### src/rtl/sd_iofull_n.sv
// sd_iofull_n: fully-registered srdy/drdy FIFO with head register, usage count and almost-full flag.
module sd_iofull_n #(
    parameter int width        = 8,
    parameter int depth        = 4,
    parameter int afull_thresh = depth - 1,
    parameter int ctrl_fanout  = 64
) (
    input  logic                       clk,
    input  logic                       reset,
    input  logic                       c_srdy,
    output logic                       c_drdy,
    input  logic [width-1:0]           c_data,
    output logic                       p_srdy,
    input  logic                       p_drdy,
    output logic [width-1:0]           p_data,
    output logic [$clog2(depth+1)-1:0] usage,
    output logic                       afull
);
    localparam int uw = $clog2(depth + 1);
    localparam int pw = $clog2(depth);
    localparam int ng = (width + ctrl_fanout - 1) / ctrl_fanout;

    if (depth < 2) begin : g_bad_depth
        $error("sd_iofull_n: depth must be >= 2");
    end
    if (afull_thresh < 1 || afull_thresh > depth) begin : g_bad_thresh
        $error("sd_iofull_n: afull_thresh must be in 1..depth");
    end

    function automatic logic [pw-1:0] inc(input logic [pw-1:0] p);
        return p == pw'(depth - 1) ? '0 : p + 1'b1;
    endfunction

    logic [width-1:0] mem [depth];
    logic [pw-1:0]    wr, rd, wr_nxt, rd_nxt;
    logic [uw-1:0]    cnt_nxt;
    logic             push, pop;

    always_comb begin
        push    = c_srdy & c_drdy;
        pop     = p_srdy & p_drdy;
        cnt_nxt = usage + uw'(push) - uw'(pop);
        wr_nxt  = push ? inc(wr) : wr;
        rd_nxt  = pop ? inc(rd) : rd;
    end

    always_ff @(posedge clk) begin
        if (reset) begin
            wr     <= '0;
            rd     <= '0;
            usage  <= '0;
            c_drdy <= 1'b0;
            p_srdy <= 1'b0;
            afull  <= 1'b0;
        end else begin
            wr     <= wr_nxt;
            rd     <= rd_nxt;
            usage  <= cnt_nxt;
            c_drdy <= cnt_nxt < uw'(depth);
            p_srdy <= cnt_nxt != '0;
            afull  <= cnt_nxt >= uw'(afull_thresh);
        end
    end

    always_ff @(posedge clk)
        if (push) mem[wr] <= c_data;

    // Each slice of the head register has its own copy of the next-read pointer
    // and the bypass select, so no single control flop drives more than ctrl_fanout bits.
    for (genvar g = 0; g < ng; g++) begin : g_grp
        localparam int lo = g * ctrl_fanout;
        localparam int hi = ((lo + ctrl_fanout > width) ? width : lo + ctrl_fanout) - 1;
        logic [pw-1:0]    rd1;
        logic             low, load;
        logic [hi:lo]     head;
        always_comb load = pop | (push & ~p_srdy);
        always_ff @(posedge clk) begin
            if (reset) begin
                rd1 <= pw'(1);
                low <= 1'b1;
            end else begin
                rd1 <= inc(rd_nxt);
                low <= cnt_nxt <= uw'(1);
            end
        end
        always_ff @(posedge clk)
            if (load) head <= low ? c_data[hi:lo] : mem[rd1][hi:lo];
        assign p_data[hi:lo] = head;
    end
endmodule

### config.mk
export PLATFORM = asap7
export DESIGN_NAME = sd_iofull_n
export DESIGN_NICKNAME = d
export VERILOG_FILES = /design/src/rtl/sd_iofull_n.sv
export SDC_FILE = /design/constraint.sdc
export NUM_CORES = 1
export LEC_CHECK = 0
export ABC_AREA = 0
export BUFFER_PORTS_ARGS = -buffer_cell BUFx2_ASAP7_75t_R
export CAP_MARGIN = 25
export CORE_AREA = 1 1 10.6 10.8
export CORNER = TC
export DETAILED_ROUTE_END_ITERATION = 6
export DIE_AREA = 0 0 11.6 11.8
export PLACE_DENSITY = 0.58
export SLEW_MARGIN = 20
export SYNTH_ARGS = -nofsm -noshare
export SYNTH_HDL_FRONTEND = slang
export SYNTH_SLANG_ARGS = --single-unit
export TNS_END_PERCENT = 30
### constraint.sdc
# times in ps, capacitances in fF
create_clock -name clk -period 372 [get_ports clk]
set_input_delay 55.8 -clock clk [delete_from_list [all_inputs] [get_ports clk]]
set_output_delay 55.8 -clock clk [all_outputs]
set_load 5 [all_outputs]
Word-level counts from Yosys, hierarchy flattened
Memories as Yosys holds them, arrays and structs flattened.
Cells that the tools add are included.
Word-level totals
  flip-flop bits (word level): 21
  RAM bits: 32
  input bits: 12
  output and inout bits: 14
  word-level logic and storage cells: 36
  memories kept: 1
Memory list
  mem: depth 4, width 8, read ports 1, clocked after memory_dff 0, wr ports 1, line 34  | logic [width-1:0] mem [depth];
Cells by class
  $add $sub $neg: 5
  order comparisons: 3
  equal/unequal tests: 3
  muxes and demuxes: 7
  bitwise logic cells: 5
  reduce and logical (&&, ||, !) cells: 2
Operator list (count)
  2-to-1 mux 8 bit: 1
  adder 2 x 1 -> 2 bit (second input constant): 3
  equality test 2 bit (second input constant): 3
  2-to-1 mux 2 bit: 3
  adder 3 x 1 -> 3 bit: 1
  bitwise AND 1 bit: 3
  greater-or-equal comparator 3 x 2 -> 1 bit (second input constant): 1
  less-or-equal comparator 3 x 1 -> 1 bit (second input constant): 1
  < comparator 3 bit (second input constant): 1
  2-to-1 mux 1 bit: 3
  nonzero test 3 bit: 1
  subtractor 3 x 1 -> 3 bit: 1
  OR reduction 2 bit: 1
  NOT 1 bit: 1
  OR 1 bit: 1

Logic depth before layout (Yosys ltp)
Gate-level depths: netlist (run 1).
  depth after elaboration: 5
  mapped depth: 9
  mapped depth without buffers: 8

Worst setup path after synthesis (run 1)
No wires, ideal clock.
  kind: register to register
  from: register c_drdy
  to: register afull
  library setup time: 21.5 ps
  data arrival time: 306.8 ps
  data required time: 350.5 ps
  slack: 43.6 ps
  cell stages (with the launch flop): 7
  path buffers: 0
  period minus slack after synthesis: 328.4 ps
  cell sequence: DFFHQNx1 -> INVx2 -> OA211x2 -> OA21x2 -> FAx1 -> OR5x1 -> NAND3x1
On the way
  longest elaborated chain between the ends: 4
Ends and longest elaborated chain
  from (decl): line 11  | output logic c_drdy,
  from (signal assigned): line 59  | c_drdy <= cnt_nxt < uw'(depth);
  bitwise AND 1 bit: line 40  | push = c_srdy & c_drdy;
  adder 3 x 1 -> 3 bit: line 42  | cnt_nxt = usage + uw'(push) - uw'(pop);
  subtractor 3 x 1 -> 3 bit: line 42
  greater-or-equal comparator 3 x 2 -> 1 bit: line 61  | afull <= cnt_nxt >= uw'(afull_thresh);
  to (signal assigned): line 61
  to (decl): line 17  | output logic afull
No other way between the ends.
A chain may end at the register's enable or synchronous reset.

Worst setup path in the final report (run 1)
Same ends and word-level chain as after synthesis.

==> results of run 1 <==
==> per-stage QoR <==
step | worst slack, ps | util (%) | hold WS, ps | instance area, sq um | std cells
finish | 39.3 | 42.6 | 12.1 | 39.6 | 367
global route | 27.9 | 42.6 | 8.29 | 39.6 | 367
CTS | 39.4 | 42.6 | 11.3 | 39.6 | 367
detailed placement | 35.4 | 41.2 | 65.3 | 38.3 | 359
global placement | 41.1 | 41.2 | 65.6 | 38.3 | 359
floorplan | 43.6 | - | 64.3 | 35.8 | 278
==> layer usage <==
| layer | vias to the layer above | GRT usage (%) | part of all wire, % |
|---|---|---|---|
| M7 | - | 0 | 0 |
| M6 | 0 | 0 | 0 |
| M5 | 0 | 1.78 | 3.0 |
| M4 | 15 | 1.89 | 7.0 |
| M3 | 96 | 11.0 | 45 |
| M2 | 1240 | 13.0 | 45 |
| M1 | 934 | - | - |
==> cells by family (layout without fill, tap and decap cells) <==
logic type      Yosys count  count (layout)  synth area share, %
compound gates           73              73                 21.9
xor+xnor                  5               5                 2.24
fa+ha+maj                 1               1                0.570
buf+inv                  56              73                 9.17
flops                    53              53                 43.2
simple gates             90              90                 22.9
==> state kept, by name (all words and copies together) (netlist names) <==
| signal | count |
|---|---|
| mem | 32 |
| p_data | 8 |
| usage | 3 |
| g_grp.rd1 | 2 |
| rd | 2 |
| wr | 2 |
| afull | 1 |
| c_drdy | 1 |
| g_grp.low | 1 |
| p_srdy | 1 |
==> final cells by class <==
type,count,area [sq um],share of cell area [%]
Sequential cell,53,15.5,39.0
Timing Repair Buffer,26,1.91,4.83
Inverter,39,1.76,4.46
Tap cell,72,2.10,5.30
Clock buffer,8,1.31,3.31
Multi-Input combinational cell,169,17.0,43.1
==> cell usage in the layout, fill, tap and decap left out <==
master / synthesis / layout
BUFx24: 0 / 2
INVx4: 1 / 1
AO21x1: 10 / 10
AND3x1: 9 / 9
NAND2x1: 51 / 51
INVx1: 37 / 37
AOI21x1: 1 / 1
DFFHQNx1: 53 / 53
NAND3x1: 2 / 2
BUFx3: 11 / 1
OR2x2: 1 / 1
OA21x2: 42 / 42
BUFx2: 4 / 31
AO221x1: 8 / 8
OR5x1: 1 / 1
AND2x2: 15 / 15
XNOR2x2: 3 / 3
XOR2x2: 2 / 2
NOR3x1: 1 / 1
OR3x1: 3 / 3
OR4x1: 5 / 5
INVx2: 1 / 1
FAx1: 1 / 1
NOR2x1: 2 / 2
OA211x2: 10 / 10
OAI21x1: 2 / 2
==> report_power, final <==
group	total [W]	switching (W)	internal [W]
Clock	0.000125	0.0000554	0.0000695
Combinational	0.000357	0.000167	0.000189
Sequential	0.000333	0.0000472	0.000286
Total	0.000815	0.000270	0.000544
==> final timing paths <==
kind / start / endpoint / slack, ps / cells after the start
max reg2reg: c_drdy / afull / 39 / 8
min reg2reg: mem[2][4] / mem[2][4] / 64 / 2
min: reset / usage[1] / 12 / 2
max: c_drdy / afull / 39 / 8
==> reports/results.tsv, run 1 <==
stage	metric	value	unit
clocking	cts_buffers	5	
grt	grt_pass1_vias	2217	
finish	layout-drive-gt1-share	36.9	%
timing	rsz0062_at_grt	no	
power	p_leak	31.1	nW
synth	synth_top_area_cell	DFFHQNx1	
floorplanning	die_h	11.8	um
routing	via_per_inst	6.23	
finish	area_growth	10.6	%
run_status	status	complete, no violations	
routing	drt_wl_total	604	um
timing	fmax	3010	MHz
synth	netlist.area_leader.share	43.2	%
timing	period_needed	333	ps
timing	worst_pin_slew	159	ps
timing	tns	0	ps
floorplanning	coreArea	92.9	sq um
synth	syn_area_per_cell	0.129	sq um
clocking	cts_hold_buf	0	
routing	drt_iter0_drc	35	
placement	place_congestion	0.511	
power	power	0.000815	W
clocking	root_buffer	BUFx2	
finish	finalNetCount	307	
floorplanning	die-area	137	sq um
critical_path	cpMaxStageDelayCell	DFFHQNx1	
floorplanning	ios	26	
critical_path	cp_cell_sequence	INVx2 > OA211x2 > OA21x2 > FAx1 > NOR2x1 > AND2x2 > OAI21x1 > NAND3x1	
critical_path	cpPeakStageDelay	81	ps
timing	setup_violations	0	
critical_path	crit_required	420	ps
timing	report.final.slew_viol_count	0	
clocking	cts_max_level	2	
synth	async_flop_share	0	%
power	power_density	20600	nW/um^2
floorplanning	std_cell_rows	36	
synth	yosysWarnings	1	
synth	synth_nets	291	
critical_path	path_class	register to register	
critical_path	critPathCaptureType	register	
synth	synth_cells	278	
clocking	clk_latency	59	ps
synth	synth.area.top_cells	DFFHQNx1 43%, NAND2x1 12%, OA21x2 12%, INVx1 4.5%, AND2x2 3.7%	
clocking	cts_setup_buffers	0	
power	irDropWorstVdd	0.00484	V
synth	synth_commonest_cells	53 x DFFHQNx1, 51 x NAND2x1, 42 x OA21x2	
routing	postRouteAntennaNets	0	
routing	dr_wl_m4	42	um
routing	drc	0	
clocking	cts_tree	done	
grt	grt_max_degree	33	
synth	synth_cell_types	27	
timing	fin_crit_sh	89.4	%
critical_path	path_max_fanout	7	
grt	grt_pass1_wl	996	um
routing	vias	2285	
synth	synth-seq-area-share	43.2	%
placement	dp_hpwl	407	um
hold_path	holdCritPathClass	primary input to register	
clocking	cts_buffer_depth	2	
routing	wire_per_inst	1.65	um
finish	n_antenna_cell	0	
synth	ys.flop_type	DFFHQNx1	
synth	synth_most_common_cell	DFFHQNx1	
timing	skew	6.21	ps
clocking	cts.sink_count	53	
routing	dr.pass1.iters	4	
clocking	clk_pin_slew	49	ps
finish	fill_cells	492	
grt	gr-usage-all-layers	5.65	%
critical_path	cp.arrival	381	ps
timing	slew_headroom	50.2	%
grt	overflow	0	
critical_path	crit_family	compound AO/OA/AOI/OAI gates	
synth	syn-cell-area	35.8	sq um
routing	wl_m3	269	um
critical_path	startpoint_type	register	
placement	io_buffers	25	
flow_run	maxCapViolCount	0	
floorplanning	start_util	38.5	%
floorplanning	die_w	11.6	um
clocking	postCtsResizedCells	0	
routing	drt-m2-wl	274	um
timing	hold_viol	0	
critical_path	critPathBufInv	1	
synth	ys_seq_elements	53	
Note: power is estimated with default switching activity, not from simulation.
==> inputs of run 2 (changes only) <==
--- a/config.mk
+++ b/config.mk
@@ -12,7 +12,7 @@
 export CORNER = TC
 export DETAILED_ROUTE_END_ITERATION = 6
 export DIE_AREA = 0 0 11.6 11.8
-export PLACE_DENSITY = 0.58
+export PLACE_DENSITY = 0.69
 export SLEW_MARGIN = 20
 export SYNTH_ARGS = -nofsm -noshare
 export SYNTH_HDL_FRONTEND = slang
==> run 2 against run 1 <==
  * Sequential cell count unchanged
  * Clock-buffer cell count shrank 1
  * Critical path depth stayed put
  * Clock power is 22% lower
  * Total power fell by 3.3%
  * Sequential power about the same
  * Setup slack got worse by 5.7 ps
  * Clock skew fell by 0.63 ps
  * Worst hold slack gained 2.9 ps
  * Critical endpoint unchanged
==> reports/results.tsv, run 2 (synthesis gave the netlist of run 1 again) <==
stage	metric	value	unit
timing	report.final.slew_viol_count	0	
clocking	cts_tree	done	
power	pwr-share-clk	12.4	%
floorplanning	die_w	11.6	um
critical_path	crit_required	419	ps
placement	io_buffers	25	
routing	via_per_inst	6.26	
timing	fin_crit_sh	91.0	%
floorplanning	coreArea	92.9	sq um
finish	largest_reg_flops	32	
floorplanning	die_h	11.8	um
placement	dp_slack	29.2	ps
finish	n_antenna_cell	0	
grt	grt_max_degree	33	
clocking	postCtsResizedCells	0	
timing	finalWorstSetupSlack	33.6	ps
floorplanning	std_cell_rows	36	
run_status	status	complete, no violations	
placement	placed_area	38.3	sq um
finish	multi_input_area	17.0	sq um
finish	final_common_cell	DFFHQNx1	
power	p_seq_share	42.3	%
finish	finalNetCount	307	
routing	drt_iter0_drc	61	
timing	fmax	2960	MHz
critical_path	crit_family	compound AO/OA/AOI/OAI gates	
grt	gr-usage-all-layers	5.49	%
clocking	cts_setup_buffers	0	
power	irDropWorstVdd	0.00591	V
clocking	cts_buffers	5	
critical_path	cpPeakStageDelay	82	ps
finish	area_growth	9.54	%
clocking	clk_pin_slew	45	ps
timing	worst_pin_slew	156	ps
timing	skew	5.58	ps
finish	regMostFlops	mem	
critical_path	cp_cell_sequence	INVx2 > OA211x2 > OA21x2 > FAx1 > NOR2x1 > AND2x2 > OAI21x1 > NAND3x1	
routing	vias	2292	
floorplanning	start_util	38.5	%
timing	setup_violations	0	
grt	grt_pass1_wl	991	um
power	comb_power_share	45.3	%
finish	fin_area	39.2	sq um
routing	drc	0	
routing	wire_per_inst	1.57	um
clocking	cts_max_level	2	
flow_run	maxCapViolCount	0	
power	internal_power	0.000520	W
critical_path	startpoint_type	register	
routing	drt_wl_total	575	um
placement	dp_hpwl	406	um
finish	layout-drive-gt1-share	36.7	%
critical_path	cpMaxStageDelayCell	DFFHQNx1	
power	power_density	20100	nW/um^2
critical_path	critPathBufInv	1	
clocking	clk_latency	58	ps
clocking	cts.sink_count	53	
clocking	cts_hold_buf	0	
timing	hold_viol	0	
placement	dp.cells	359	
critical_path	path_max_fanout	7	
floorplanning	ios	26	
grt	grt_pass1_vias	2166	
power	switchingPower	0.000268	W
critical_path	critPathCaptureType	register	
critical_path	cp.arrival	386	ps
clocking	root_buffer	BUFx2	
finish	fill_cells	457	
routing	dr.pass1.iters	3	
placement	place_congestion	0.517	
finish	seqCellArea	15.5	sq um
finish	stdcell_count	366	
timing	period_needed	338	ps
grt	overflow	0	
hold_path	holdCritPathClass	primary input to register	
power	p_leak	30.5	nW
power	switching_share	34.0	%
timing	slew_headroom	51.2	%
critical_path	path_class	register to register	
timing	rsz0062_at_grt	no	
routing	postRouteAntennaNets	0	
floorplanning	die-area	137	sq um
finish	layout_common_cells	53 x DFFHQNx1, 51 x NAND2x1, 42 x OA21x2, 37 x INVx1, 30 x BUFx2	
clocking	cts_buffer_depth	2	
timing	timing.hold.ws	15.1	ps
timing	tns	0	ps
run 2: cell count changes in the layout (fill, tap and decap cells not counted):
cell and delta:
BUFx4f +1, BUFx24 -1, BUFx2 -1
run 2: power groups by stage:
stage,Clock (W),Combinational (W),Sequential (W)
after floorplan,0,0.000322,0.000336
after global placement,0,0.000355,0.000342
after detailed placement,0,0.000358,0.000342
after CTS,0.0000991,0.000359,0.000334
after global routing,0.000103,0.000376,0.000338
final,0.0000976,0.000357,0.000333
run 2: stage by stage:
| step | util [%] | total power (W) |
|---|---|---|
| detailed placement | 41.2 | 0.000700 |
| global route | 42.2 | 0.000817 |
| floorplan | - | 0.000659 |
| finish | 42.2 | 0.000788 |
| global placement | 41.2 | 0.000696 |
| CTS | 42.2 | 0.000792 |
run 2: layout make-up:
cell class              count  area share [%]
clock buffers               7            2.34
inverters                  39            4.50
multi-input cells         169            43.5
flip-flops and latches     53            39.4
well taps                  72            5.36
repair buffers             26            4.87
run 2: final timing paths:
check             startpoint   endpoint  slack [ps]  cells after the start
setup / recovery      c_drdy      afull          34                      8
hold / removal         reset   usage[1]          15                      2
setup reg to reg      c_drdy      afull          34                      8
hold reg to reg    mem[2][2]  mem[2][2]          63                      2
run 2: routing by layer:
layer / GRT usage, % / routed length, um
M2: 13.6 / 259
M3: 9.81 / 248
M4: 1.95 / 51
M5: 1.72 / 16
M6: 0 / 0
M7: 0 / 0
==> inputs of run 3 (changes only) <==
--- a/config.mk
+++ b/config.mk
@@ -8,11 +8,11 @@
 export ABC_AREA = 0
 export BUFFER_PORTS_ARGS = -buffer_cell BUFx2_ASAP7_75t_R
 export CAP_MARGIN = 25
-export CORE_AREA = 1 1 10.6 10.8
+export CORE_AREA = 1 1 8.9 9.1
 export CORNER = TC
 export DETAILED_ROUTE_END_ITERATION = 6
-export DIE_AREA = 0 0 11.6 11.8
-export PLACE_DENSITY = 0.69
+export DIE_AREA = 0 0 9.9 10.1
+export PLACE_DENSITY = 0.9
 export SLEW_MARGIN = 20
 export SYNTH_ARGS = -nofsm -noshare
 export SYNTH_HDL_FRONTEND = slang
==> run 3 against run 2 <==
  * Non-clock buffer count did not move
  * Die area fell by 27%
  * Core utilization rose by 20 points
  * Fmax rose by 2.1%
  * Via count fell by 1.6%
  * Sequential share of layout area rose by 0.79 points
  * Clock power fell by 29%
  * Largest cell class unchanged
  * Global-route usage rose by 1.4 points
  * Worst hold slack improved by 1.5 ps
  * Wire length fell by 9.6%
==> reports/results.tsv, run 3 (synthesis gave the netlist of run 1 again) <==
stage	metric	value	unit
critical_path	cp.arrival	377	ps
power	p_leak	29.8	nW
timing	timing.hold.ws	16.5	ps
critical_path	critPathCaptureType	register	
critical_path	crit_required	417	ps
finish	n_antenna_cell	0	
placement	dp.cells	345	
grt	use_m4	1.78	%
finish	area_growth	7.38	%
clocking	cts.sink_count	53	
clocking	cts_buffer_depth	2	
floorplanning	ios	26	
timing	hold_viol	0	
finish	stdcell_count	352	
floorplanning	die-area	100	sq um
power	power_density	19800	nW/um^2
timing	skew	5.06	ps
power	p_seq_share	43.9	%
grt	use_m3	12.7	%
routing	vias	2256	
finish	regMostFlops	mem	
clocking	cts_setup_buffers	0	
finish	layout-drive-gt1-share	36.7	%
routing	postRouteAntennaNets	0	
timing	rsz0062_at_grt	no	
floorplanning	std_cell_rows	29	
timing	fmax	3020	MHz
routing	drt_iter0_drc	28	
power	pwr-share-clk	9.2	%
timing	report.final.slew_viol_count	0	
finish	finalNetCount	307	
flow_run	maxCapViolCount	0	
critical_path	crit_family	flip-flops	
grt	overflow	0	
floorplanning	coreArea	61.3	sq um
floorplanning	die_w	9.90	um
timing	worst_pin_slew	152	ps
routing	drt_wl_total	520	um
critical_path	critPathBufInv	1	
hold_path	holdPathStages	2	
grt	grt_max_degree	33	
grt	grt_pass1_wl	906	um
finish	fill_cells	328	
power	switchingPower	0.000263	W
grt	m2_usage	16.7	%
grt	grt.busiest_layer	M2	
placement	place_congestion	0.525	
routing	dr.pass1.iters	4	
timing	slew_headroom	52.7	%
timing	fin_crit_sh	89.1	%
power	irDropWorstVdd	0.00372	V
critical_path	r2r_cells	6	
run_status	status	complete, no violations	
critical_path	cpMaxStageDelayCell	DFFHQNx1	
power	internal_power	0.000496	W
critical_path	path_max_fanout	7	
grt	grt_pass1_vias	2091	
critical_path	path_class	register to register	
power	switching_share	34.6	%
clocking	postCtsResizedCells	0	
timing	tns	0	ps
grt	gr-usage-all-layers	6.91	%
placement	io_buffers	25	
finish	layout_common_cells	53 x DFFHQNx1, 51 x NAND2x1, 42 x OA21x2, 37 x INVx1, 31 x BUFx2	
critical_path	startpoint_type	register	
clocking	cts_hold_buf	0	
timing	setup_violations	0	
critical_path	cp_cell_sequence	INVx2 > OA211x2 > OA21x2 > FAx1 > OR5x1 > NAND3x1	
routing	drc	0	
finish	final_common_cell	DFFHQNx1	
clocking	cts_tree	done	
power	comb_power_share	46.9	%
floorplanning	die_h	10.1	um
routing	wire_per_inst	1.48	um
finish	largest_reg_flops	32	
hold_path	holdCritPathClass	primary input to register	
timing	period_needed	332	ps
clocking	cts_buffers	5	
placement	dp_hpwl	383	um
clocking	root_buffer	BUFx2	
clocking	cts_max_level	2	
critical_path	cpPeakStageDelay	81	ps
clocking	clk_latency	56	ps
routing	via_per_inst	6.41	
critical_path	cp.depth	6	
clocking	clk_pin_slew	43	ps
floorplanning	start_util	58.4	%
finish	finish.utilization	62.7	%
[run 3: changes by cell type in the layout (fill, tap and decap cells not counted)]
| cell | change |
|---|---|
| BUFx24 | -1 |
| BUFx2 | +1 |
[run 3: per-stage QoR]
step           total power, W  area, sq um  worst slack (ps)
4_1_cts              0.000762         38.4              41.8
2_1_floorplan        0.000659         35.8              43.6
3_3_place_gp         0.000694         37.9              41.7
6_report             0.000759         38.4              40.5
5_1_grt              0.000785         38.4              25.9
3_5_place_dp         0.000698         37.9              35.9
[run 3: layout make-up]
type	count	area, sq um	share of cell area, %
timing repair buffer	26	1.91	4.97
tap	58	1.69	4.40
multi-input combinational	169	17.0	44.4
sequential	53	15.5	40.2
clock buffer	7	0.554	1.44
inverter	39	1.76	4.59
[run 3: path summary, 6_finish.rpt]
kind	slack, ps	startpoint	to
setup / recovery	40	c_drdy	afull
hold / removal	17	reset	rd[0]
setup reg to reg	40	c_drdy	afull
hold reg to reg	63	mem[3][7]	mem[3][7]
[run 3: power groups by stage]
stage / Clock (W) / Combinational [W] / Sequential [W]
after floorplan: 0 / 0.000322 / 0.000336
after global placement: 0 / 0.000352 / 0.000341
after detailed placement: 0 / 0.000356 / 0.000342
after CTS: 0.0000707 / 0.000357 / 0.000334
after global routing: 0.0000748 / 0.000373 / 0.000338
final: 0.0000697 / 0.000356 / 0.000333
[run 3: layer usage]
metal	vias to the layer above	wire [um]	part of all wire, %
M1	933	-	-
M2	1195	226	43
M5	0	20	3.8
M3	108	228	44
M4	20	44	8.5
M7	-	0	0
M6	0	0	0
